**src/rtl/clk_tick_monitor.sv**
```systemverilog
// clk_tick_monitor: synchronises a slow clock/strobe into the system clock
// domain, emits one-cycle rise/fall ticks, counts rising edges, measures the
// rising-edge period in system cycles and flags a stalled input.
module clk_tick_monitor #(
    parameter int SYNC_STAGES = 2,
    parameter int TIMEOUT     = 1024,
    parameter int CNT_W       = 16,
    localparam int PW         = $clog2(TIMEOUT + 1)
) (
    input  logic             clk,
    input  logic             rst_n,
    input  logic             in,
    input  logic             clr,
    output logic             level,
    output logic             rise,
    output logic             fall,
    output logic [CNT_W-1:0] count,
    output logic [PW-1:0]    period,
    output logic             period_valid,
    output logic             stall
);

    localparam logic [PW-1:0] GAP_MAX  = PW'(TIMEOUT);
    localparam logic [PW-1:0] GAP_LAST = PW'(TIMEOUT - 1);

    typedef enum logic [1:0] {
        WAIT_EDGE,
        MEASURE,
        STALLED
    } state_t;

    state_t state, state_nxt;

    logic [SYNC_STAGES-1:0] s;
    logic                   prev;
    logic                   s_last;
    logic                   d_r;
    logic                   d_f;

    logic [PW-1:0]          gap, gap_nxt;
    logic [CNT_W-1:0]       count_nxt;
    logic [PW-1:0]          period_nxt;
    logic                   period_valid_nxt;
    logic                   stall_nxt;
    logic                   gap_hits_max;

    assign s_last = s[SYNC_STAGES-1];
    assign d_r    = s_last & ~prev;
    assign d_f    = ~s_last & prev;

    // The gap counter is about to saturate on this edge (no rising edge restarts it).
    assign gap_hits_max = ~d_r && (gap == GAP_LAST);

    // Synchroniser chain, edge history and registered tick outputs; untouched by clr.
    always_ff @(posedge clk or negedge rst_n) begin
        if (!rst_n) begin
            s     <= '0;
            prev  <= 1'b0;
            level <= 1'b0;
            rise  <= 1'b0;
            fall  <= 1'b0;
        end else begin
            s     <= {s[SYNC_STAGES-2:0], in};
            prev  <= s_last;
            level <= s_last;
            rise  <= d_r;
            fall  <= d_f;
        end
    end

    // FSM state register.
    always_ff @(posedge clk or negedge rst_n) begin
        if (!rst_n) begin
            state <= WAIT_EDGE;
        end else begin
            state <= state_nxt;
        end
    end

    // FSM next-state logic; clr overrides any edge seen on the same cycle.
    always_comb begin
        state_nxt = state;
        if (clr) begin
            state_nxt = WAIT_EDGE;
        end else begin
            unique case (state)
                WAIT_EDGE: begin
                    if (d_r)               state_nxt = MEASURE;
                    else if (gap_hits_max) state_nxt = STALLED;
                end
                MEASURE: begin
                    if (gap_hits_max)      state_nxt = STALLED;
                end
                STALLED: begin
                    if (d_r)               state_nxt = MEASURE;
                end
                default:                   state_nxt = WAIT_EDGE;
            endcase
        end
    end

    // Next values of the registered measurement outputs, gap and edge count.
    always_comb begin
        gap_nxt          = gap;
        count_nxt        = count;
        period_nxt       = period;
        period_valid_nxt = period_valid;
        stall_nxt        = stall;
        if (clr) begin
            gap_nxt          = '0;
            count_nxt        = '0;
            period_nxt       = '0;
            period_valid_nxt = 1'b0;
            stall_nxt        = 1'b0;
        end else begin
            if (d_r) begin
                gap_nxt   = PW'(1);
                count_nxt = count + CNT_W'(1);
            end else if (gap < GAP_MAX) begin
                gap_nxt = gap + PW'(1);
            end
            unique case (state)
                WAIT_EDGE: begin
                    if (gap_hits_max) stall_nxt = 1'b1;
                end
                MEASURE: begin
                    if (d_r) begin
                        period_nxt       = gap;
                        period_valid_nxt = 1'b1;
                    end else if (gap_hits_max) begin
                        stall_nxt        = 1'b1;
                        period_valid_nxt = 1'b0;
                    end
                end
                STALLED: begin
                    // The overflowed gap is not a measurement; validity
                    // returns only after the next full period.
                    if (d_r) stall_nxt = 1'b0;
                end
                default: begin
                    stall_nxt = 1'b0;
                end
            endcase
        end
    end

    // Measurement, gap and count registers.
    always_ff @(posedge clk or negedge rst_n) begin
        if (!rst_n) begin
            gap          <= '0;
            count        <= '0;
            period       <= '0;
            period_valid <= 1'b0;
            stall        <= 1'b0;
        end else begin
            gap          <= gap_nxt;
            count        <= count_nxt;
            period       <= period_nxt;
            period_valid <= period_valid_nxt;
            stall        <= stall_nxt;
        end
    end

endmodule
```
**config.mk**
```make
export PLATFORM = ihp-sg13g2
export DESIGN_NAME = clk_tick_monitor
export DESIGN_NICKNAME = d
export VERILOG_FILES = /design/src/rtl/clk_tick_monitor.sv
export SDC_FILE = /design/constraint.sdc
export NUM_CORES = 1
export LEC_CHECK = 0
export BUFFER_PORTS_ARGS = -buffer_cell sg13g2_buf_2
export CAP_MARGIN = 20
export CORE_ASPECT_RATIO = 1.75
export CORE_UTILIZATION = 49
export CTS_CLUSTER_DIAMETER = 200
export DETAILED_ROUTE_END_ITERATION = 8
export GPL_ROUTABILITY_DRIVEN = 1
export HOLD_SLACK_MARGIN = 0.1
export PLACE_DENSITY = 0.72
export SLEW_MARGIN = 20
export SYNTH_ARGS = -nofsm -noshare
export SYNTH_HDL_FRONTEND = slang
export SYNTH_SLANG_ARGS = --single-unit
```
**constraint.sdc**
```tcl
create_clock -name clk -period 1.3 [get_ports clk]
set_input_delay 0.065 -clock clk [delete_from_list [all_inputs] [get_ports clk]]
set_output_delay 0.065 -clock clk [all_outputs]
set_load 0.01 [all_outputs]
```
==> results.sh, run 1 <==
export IMPL_hold_start="s[0]"
export IMPL_cts_tree="done"
export IMPL_synth_cell_types=32
export IMPL_core_um2=7930
export IMPL_dr_first_iter_drc_count=82
export IMPL_antenna_found_initial=0
export IMPL_hold_depth=0
export IMPL_synth_seq_cells=47
export IMPL_drv_slew=0
export IMPL_critPathMaxFanout=6
export IMPL_initial_utilization=0.499
export IMPL_status="finished clean"
export IMPL_worst_slew_pin_slew_ns=0.271
export IMPL_syn_cell_area_um2=3960
export IMPL_rows=31
export IMPL_cp_arrival_ns=1.26
export IMPL_ys_warn_count=1
export IMPL_area_growth_pct=14.7
export IMPL_fin_nets=285
export IMPL_power_frac_comb=0.038
export IMPL_wl_mm=6.75
export IMPL_regToRegSetupSlack_ns=0.16
export IMPL_place_ws_ns=0.189
export IMPL_cts_sinks=47
export IMPL_maxCapViolCount=0
export IMPL_wl_per_cell_um=24.1
export IMPL_dr_pass1_iters=4
export IMPL_grt_usage=0.0636
export IMPL_clk_path_buf_depth=2
export IMPL_hp_class="reg -> reg"
export IMPL_worst_clock_skew_ns=0.00170
export IMPL_max_freq_ghz=0.878
export IMPL_synthFlopType="dfrbpq_1"
export IMPL_crit_type="reg -> reg"
export IMPL_drcViolationCount=0
export IMPL_vias=1674
export IMPL_cts_root_buf="buf_4"
export IMPL_grt_remaining_overflow=0
export IMPL_grt_pass1_wl_mm=10.7
export IMPL_required_ns=1.42
export IMPL_dp_hpwl_mm=5.18
export IMPL_die_h_um=154
export IMPL_power_density_nw_per_um2=579
export IMPL_r2r_start="prev"
export IMPL_critPathCaptureType="register"
export IMPL_syn_inst=221
export IMPL_cts_buffers=9
export IMPL_tapCellCount=0
export IMPL_cts_setup_buffers=0
export IMPL_post_route_period_util=0.876
export IMPL_clk_pin_slew_ns=0.04
export IMPL_viasPerCell=5.98
export IMPL_hold_violations=0
export IMPL_drive_gt1_frac=0.193
export IMPL_grt_pass1_vias=1628
export IMPL_h_tree_depth=3
export IMPL_rsz0062_at_grt="no"
export IMPL_place_gp_congestion=0.458
export IMPL_die_w_um=103
export IMPL_fin_setup_tns_ns=0
export IMPL_worst_slack_ns=0.161
export IMPL_stdcell_count=280
export IMPL_sw_frac_of_total=0.139
export IMPL_vdd_drop_max_mv=8.33
export IMPL_power_leakage_nw=230
export IMPL_worst_setup_path_start_kind="register"
export IMPL_drv_fanout=0
export IMPL_power_frac_seq=0.753
export IMPL_p_int_mw=2.26
export IMPL_max_slew_margin=0.892
export IMPL_worstReg2RegEnd="count[11]"
export IMPL_p_sw_mw=0.367
export IMPL_r2r_worst_path_cells=5
export IMPL_numPortBuffers=35
export IMPL_die_area_um2=15800
export IMPL_io_pins=36
export IMPL_avgSynthCellArea_um2=17.9
export IMPL_finalCriticalPeriod_ns=1.14
export IMPL_ys_seq_area_frac=0.581
export IMPL_dp_cells=267
export IMPL_setup_violations=0
export IMPL_synth_net_count=225
export IMPL_clk_latency_ns=0.23
export IMPL_fillers=437
export IMPL_ant_nets=0
export IMPL_grt_max_degree=9
export IMPL_p_clk_frac=0.210
export IMPL_diodes=0
export IMPL_hold_path_end="s[1]"
==> placed cells by master (no fill, tap or decap), drive strengths merged, types with 3 or more instances in the layout <==
| master | n |
|---|---|
| nor3 | 5 |
| xnor2 | 6 |
| o21ai | 23 |
| or3 | 5 |
| and4 | 3 |
| nor2b | 6 |
| nand4 | 7 |
| and2 | 4 |
| nand2b | 3 |
| dfrbpq | 47 |
| dlygate4sd3 | 3 |
| xor2 | 5 |
| inv | 17 |
| nand3 | 7 |
| a21oi | 12 |
| nand2 | 23 |
| nor2 | 23 |
| mux2 | 7 |
| buf | 65 |
==> stage by stage <==
step	utilization	total power, mW	cell area [µm²]	hold WS [ns]
finish	0.573	2.63	4540	0.197
global route	0.573	2.72	4540	0.200
CTS	0.573	2.65	4540	0.199
detailed placement	0.549	2.10	4360	0.158
global placement	0.549	2.10	4360	0.157
floorplan	-	2.05	3960	0.0972
==> layout make-up <==
| cell class | count | area [µm²] | area share |
|---|---|---|---|
| Clock buffer | 9 | 131 | 0.0288 |
| Clock inverter | 1 | 5.44 | 0.00120 |
| Inverter | 16 | 88.9 | 0.0196 |
| Multi-Input combinational cell | 148 | 1480 | 0.326 |
| Sequential cell | 47 | 2300 | 0.507 |
| Timing Repair Buffer | 59 | 532 | 0.117 |
==> logic make-up after synthesis <==
family / Yosys count / share of synthesized area
simple gates: 93 / 0.215
flops: 47 / 0.581
compound gates: 37 / 0.0866
buf+inv: 26 / 0.0444
xor+xnor: 11 / 0.0403
mux: 7 / 0.0321
==> synthesized netlist by cell type (6+ instances only) <==
cell,count,share of area
nand3_1,7,0.016
nor2_1,23,0.042
xnor2_1,6,0.022
inv_1,15,0.021
o21ai_1,23,0.053
mux2_1,7,0.032
dfrbpq_1,47,0.58
nand4_1,7,0.019
nand2_1,23,0.042
a21oi_1,12,0.027
==> worst max-delay path by stage <==
stage,startpoint,endpoint,slack (ns),cells past startpoint
6_report,prev,count[11],0.16,5
5_1_grt,prev,count[15],0.09,6
4_1_cts,prev,count[11],0.18,5
3_5_place_dp,prev,count[15],0.19,6
3_3_place_gp,prev,count[15],0.22,6
2_1_floorplan,count[5],count[15],0.21,5
==> what timing repair did <==
action	4_1_cts	5_1_grt
hold buffers	3	0
resized for setup	0	0
endpoints found under the hold margin	8	0
==> worst max-delay path, stage by stage, from the launching register on <==
cell and delay [ns]:
dfrbpq_1 0.19, nand2b_2 0.15, inv_2 0.08, and4_1 0.26
nand4_1 0.19, mux2_1 0.16
==> power groups by stage <==
stage	registers [mW]	clock network, mW	logic (mW)
2_1_floorplan	2.01	0	0.0444
3_3_place_gp	2.00	0	0.0940
3_5_place_dp	2.01	0	0.0946
4_1_cts	1.98	0.574	0.101
5_1_grt	1.98	0.636	0.111
6_report	1.98	0.552	0.0993
==> metal layers <==
metal   vias to the layer above  track usage  wire, µm
Metal5                        -            0         0
Metal4                        0            0       190
Metal3                       38       0.0788      2420
Metal2                      728        0.191      4130
Metal1                      908            -         -
==> sequential cells by signal (all words and copies together) (netlist names) <==
name and cells:
count 16, gap 11, period 11, s 2, state 2, fall 1, period_valid 1, prev 1
rise 1, stall 1
Power figures use the tool's default switching activity.
==> run 2, diff against run 1 <==
ABC_CLOCK_PERIOD_IN_PS = 1300   (was unset)
CORE_UTILIZATION = 55   (was 49)
GPL_ROUTABILITY_DRIVEN = unset   (was 1)
PLACE_DENSITY = 0.8   (was 0.72)
==> run 2 against run 1 <==
Sequential power about the same. Clock skew grew 0.0027 ns. Setup slack better by 0.0010 ns. First-iteration DRC count grew 18%. Routed wire length fell by 2.0%. Via count down 0.66%. Combinational power down 0.4%. Core utilization grew 7.5 points. Die area down 7.9%. Power about the same. Critical endpoint is now count[15]. Largest cell class unchanged. Largest power group unchanged. Highest routed layer unchanged.
==> results.sh, run 2 (same netlist as run 1, synthesis figures left out) <==
export IMPL_r2r_worst_path_cells=6
export IMPL_holdWs_ns=0.199
export IMPL_fin_setup_tns_ns=0
export IMPL_numPortBuffers=35
export IMPL_largest_reg_flops=16
export IMPL_critPathMaxFanout=7
export IMPL_status="finished clean"
export IMPL_power_density_nw_per_um2=581
export IMPL_clk_latency_ns=0.23
export IMPL_dr_first_iter_drc_count=97
export IMPL_cp_cell_sequence="nand2b_2 > inv_2 > buf_1 > nand2_1 > nor4_2 > mux2_1"
export IMPL_grt_usage=0.0671
export IMPL_drive_gt1_frac=0.201
export IMPL_dp_hpwl_mm=5.25
export IMPL_cp_arrival_ns=1.25
export IMPL_hold_violations=0
export IMPL_core_um2=7000
export IMPL_grt_remaining_overflow=0
export IMPL_required_ns=1.41
export IMPL_cts_hold_buf=3
export IMPL_viasPerCell=5.98
export IMPL_crit_type="reg -> reg"
export IMPL_dr_pass1_iters=4
export IMPL_path_depth=6
export IMPL_power_leakage_nw=176
export IMPL_cpPeakStageDelay_ns=0.19
export IMPL_cp_startpoint="prev"
export IMPL_critical_path_top_delay_family="simple AND/OR/NAND/NOR gates"
export IMPL_clk_path_buf_depth=2
export IMPL_die_h_um=147
export IMPL_vdd_drop_max_mv=3.59
export IMPL_diodes=0
export IMPL_maxCapViolCount=0
export IMPL_io_pins=36
export IMPL_grt_max_degree=9
export IMPL_setup_violations=0
export IMPL_h_tree_depth=3
export IMPL_max_freq_ghz=0.879
export IMPL_antenna_found_initial=0
export IMPL_fin_nets=283
export IMPL_ant_nets=0
export IMPL_regMostFlops="count"
export IMPL_metal3_length_mm=2.34
export IMPL_drv_slew=0
export IMPL_wl_per_cell_um=23.8
export IMPL_drcViolationCount=0
export IMPL_layout_common_cells="dfrbpq_1 (47), buf_2 (40), o21ai_1 (23), nor2_1 (23), nand2_1 (23)"
export IMPL_worstReg2RegEnd="count[15]"
export IMPL_max_slew_margin=0.902
export IMPL_final_common_cell="dfrbpq_1"
export IMPL_worst_clock_skew_ns=0.00437
export IMPL_reg_top3="count x16, gap x11, period x11"
export IMPL_initial_utilization=0.566
export IMPL_wl_mm=6.61
export IMPL_cts_tree="done"
export IMPL_r2r_start="prev"
export IMPL_place_gp_congestion=0.469
export IMPL_worst_slew_pin_slew_ns=0.245
export IMPL_die_w_um=99.2
export IMPL_metal2Wirelength_mm=4.09
export IMPL_critPathSlowestCell="dfrbpq_1"
export IMPL_rows=29
export IMPL_clk_pin_slew_ns=0.04
export IMPL_cts_buffers=9
export IMPL_metal4_length_um=172
export IMPL_regToRegSetupSlack_ns=0.16
export IMPL_critPathCaptureType="register"
export IMPL_stdcell_count=278
export IMPL_hp_class="reg -> reg"
export IMPL_path_buf_inv=2
export IMPL_post_route_period_util=0.875
export IMPL_die_area_um2=14600
export IMPL_cts_root_buf="buf_4"
export IMPL_cts_setup_buffers=0
export IMPL_area_growth_pct=14.4
export IMPL_grt_pass1_wl_mm=10.5
export IMPL_dp_cells=265
export IMPL_worst_setup_path_start_kind="register"
export IMPL_rsz0062_at_grt="no"
export IMPL_crit_end="count[15]"
export IMPL_drv_fanout=0
export IMPL_finalCriticalPeriod_ns=1.14
export IMPL_vias=1663
export IMPL_tapCellCount=0
export IMPL_cts_sinks=47
export IMPL_ctsResizeCount=0
export IMPL_grt_pass1_vias=1659
[run 2: worst min-delay path by stage]
stage	start	endpoint	slack (ns)	cells after the start
CTS	s[0]	s[1]	0.20	0
global route	s[0]	s[1]	0.21	0
detailed placement	in	s[0]	0.16	1
finish	s[0]	s[1]	0.20	0
floorplan	in	s[0]	0.1	0
global placement	in	s[0]	0.16	1
[run 2: worst reg2reg max path: stages, from the launching register on]
cell	delay (ns)
dfrbpq_1	0.19
nand2b_2	0.14
inv_2	0.08
buf_1	0.15
nand2_1	0.13
nor4_2	0.15
mux2_1	0.18
[run 2: layer usage]
layer   up-vias  share of wire  global-route usage
Metal3       31           0.35              0.0868
Metal1      901              -                   -
Metal4        0          0.026            0.000979
Metal2      731           0.62               0.192
Metal5        -              0                   0
[run 2: cell type report]
cell class / count / area, µm²
fillers: 359 / 2470
flip-flops and latches: 47 / 2300
multi-input cells: 148 / 1480
repair buffers: 57 / 521
clock buffers: 9 / 131
inverters: 16 / 88.9
clock inverters: 1 / 5.44
[run 2: power breakdown]
group,switching [mW],internal [mW]
Clock,0.294,0.257
Sequential,0.0110,1.97
Combinational,0.0611,0.0378
Total,0.366,2.26
[run 2: metrics by stage]
step / total power [mW] / instance area [µm²] / setup WS (ns) / util
floorplan: 2.05 / 3960 / 0.213 / -
global placement: 2.10 / 4350 / 0.236 / 0.621
detailed placement: 2.10 / 4350 / 0.175 / 0.621
CTS: 2.65 / 4530 / 0.168 / 0.647
global route: 2.71 / 4530 / 0.0876 / 0.647
finish: 2.63 / 4530 / 0.162 / 0.647
==> run 3, diff against run 2 <==
REMOVE_ABC_BUFFERS = 1   (was unset)
==> run 3 against run 2 <==
Die area stayed put. Critical path depth rose by 1. Routed wire length up 0.76%. Clock-buffer cell count did not move. Final cell count is 0.36% higher. Non-clock buffer count up 1. Clock skew barely moved. First-iteration DRC count up 24%. Flip-flop and latch count unchanged. Critical endpoint is now period[6]. Largest cell class unchanged.
==> results.sh, run 3 (same netlist as run 1, synthesis figures left out) <==
export IMPL_critPathCaptureType="register"
export IMPL_layout_common_cells="dfrbpq_1 (47), buf_2 (36), o21ai_1 (23), nor2_1 (23), nand2_1 (23)"
export IMPL_drive_gt1_frac=0.183
export IMPL_cp_arrival_ns=1.24
export IMPL_worst_setup_path_start_kind="register"
export IMPL_fin_setup_tns_ns=0
export IMPL_metal4_length_um=200
export IMPL_metal2_usage=0.189
export IMPL_grt_usage=0.0687
export IMPL_cp_cell_sequence="nand2b_2 > inv_2 > buf_1 > nand2_1 > or2_1 > buf_1 > o21ai_1"
export IMPL_required_ns=1.40
export IMPL_diodes=0
export IMPL_cts_setup_buffers=0
export IMPL_maxCapViolCount=0
export IMPL_cts_buffers=9
export IMPL_place_ws_ns=0.152
export IMPL_wl_mm=6.66
export IMPL_p_sw_mw=0.370
export IMPL_hold_violations=0
export IMPL_die_w_um=99.2
export IMPL_busiest_layer="Metal2"
export IMPL_vdd_drop_max_mv=3.31
export IMPL_sw_frac_of_total=0.141
export IMPL_grt_remaining_overflow=0
export IMPL_antenna_found_initial=0
export IMPL_post_route_period_util=0.876
export IMPL_worst_slack_ns=0.161
export IMPL_p_clk_frac=0.211
export IMPL_grt_max_degree=9
export IMPL_holdWs_ns=0.199
export IMPL_grt_metal3_usage=0.0927
export IMPL_reg_top3="count x16, gap x11, period x11"
export IMPL_cts_root_buf="buf_4"
export IMPL_drv_slew=0
export IMPL_die_h_um=147
export IMPL_grt_pass1_vias=1697
export IMPL_metal2Wirelength_mm=3.83
export IMPL_critPathSlowestCell="dfrbpq_1"
export IMPL_power_density_nw_per_um2=583
export IMPL_ant_nets=0
export IMPL_die_area_um2=14600
export IMPL_wl_per_cell_um=23.9
export IMPL_final_common_cell="dfrbpq_1"
export IMPL_h_tree_depth=3
export IMPL_fillers=362
export IMPL_max_slew_margin=0.912
export IMPL_clk_pin_slew_ns=0.04
export IMPL_max_freq_ghz=0.878
export IMPL_finalCriticalPeriod_ns=1.14
export IMPL_dr_pass1_iters=4
export IMPL_regMostFlops="count"
export IMPL_numPortBuffers=35
export IMPL_crit_type="reg -> reg"
export IMPL_clk_latency_ns=0.23
export IMPL_drcViolationCount=0
export IMPL_power_frac_seq=0.753
export IMPL_finalPower_mw=2.63
export IMPL_ctsResizeCount=0
export IMPL_worst_clock_skew_ns=0.00422
export IMPL_hp_class="reg -> reg"
export IMPL_initial_utilization=0.566
export IMPL_drv_fanout=0
export IMPL_power_leakage_nw=174
export IMPL_fin_nets=284
export IMPL_area_growth_pct=14.0
export IMPL_dr_first_iter_drc_count=120
export IMPL_p_int_mw=2.26
export IMPL_io_pins=36
export IMPL_status="finished clean"
export IMPL_use_metal4=0.00359
export IMPL_setup_violations=0
export IMPL_power_frac_comb=0.036
export IMPL_tapCellCount=0
export IMPL_cts_sinks=47
export IMPL_dp_hpwl_mm=5.25
export IMPL_cpMostUsedCell="buf_1"
export IMPL_rows=29
export IMPL_critPathMaxFanout=7
export IMPL_clk_path_buf_depth=2
export IMPL_cpPeakStageDelay_ns=0.19
export IMPL_place_gp_congestion=0.463
export IMPL_rsz0062_at_grt="no"
export IMPL_cts_tree="done"
export IMPL_worst_slew_pin_slew_ns=0.222
export IMPL_viasPerCell=6.13
export IMPL_largest_reg_flops=16
export IMPL_core_um2=7000
export IMPL_grt_pass1_wl_mm=10.7
export IMPL_metal3_length_mm=2.62
export IMPL_vias=1710
export IMPL_cts_hold_buf=2
run 3: changes by cell type in the layout (fill, tap and decap cells not counted), sizes merged:
cell         delta
buf             +2
dlygate4sd3     -1
run 3: final timing paths:
path,start,end,slack [ns],cells after the start
max,prev,period[6],0.16,7
min,s[0],s[1],0.20,0
max reg2reg,prev,period[6],0.16,7
min reg2reg,s[0],s[1],0.20,0
max in group asynchronous,rst_n,gap[2],0.95,2
min in group asynchronous,rst_n,period_valid,0.22,2
run 3: area by class of cell:
class                   count  area [µm²]  area share
multi-input cells         148        1480       0.328
flip-flops and latches     47        2300       0.510
inverters                  16        88.9      0.0197
repair buffers             58         504       0.112
clock buffers               9         131      0.0289
clock inverters             1        5.44     0.00121
run 3: worst max-delay path, delay by kind of cell (launching register included):
kind	cells	cell delay, ns
flip-flops	1	0.19
buffers and inverters	3	0.36
AO/OA/AOI/OAI	1	0.10
AND/OR/NAND/NOR	3	0.37
run 3: stage by stage:
step / cell area [µm²] / util / cells
2_1_floorplan: 3870 / - / 211
3_3_place_gp: 4350 / 0.621 / 267
3_5_place_dp: 4350 / 0.621 / 267
4_1_cts: 4510 / 0.645 / 279
5_1_grt: 4510 / 0.645 / 279
6_report: 4510 / 0.645 / 279
run 3: power groups by stage:
stage	clock (mW)	sequential, mW	combinational (mW)
final	0.555	1.98	0.0957
after global routing	0.628	1.98	0.107
after CTS	0.572	1.98	0.0972
after detailed placement	0	2.01	0.0933
after global placement	0	2.00	0.0907
after floorplan	0	2.01	0.0350
run 3: routing by layer:
layer   vias up  part of all wire
Metal2      765              0.58
Metal3       38              0.39
Metal5        -                 0
Metal1      907                 -
Metal4        0             0.030
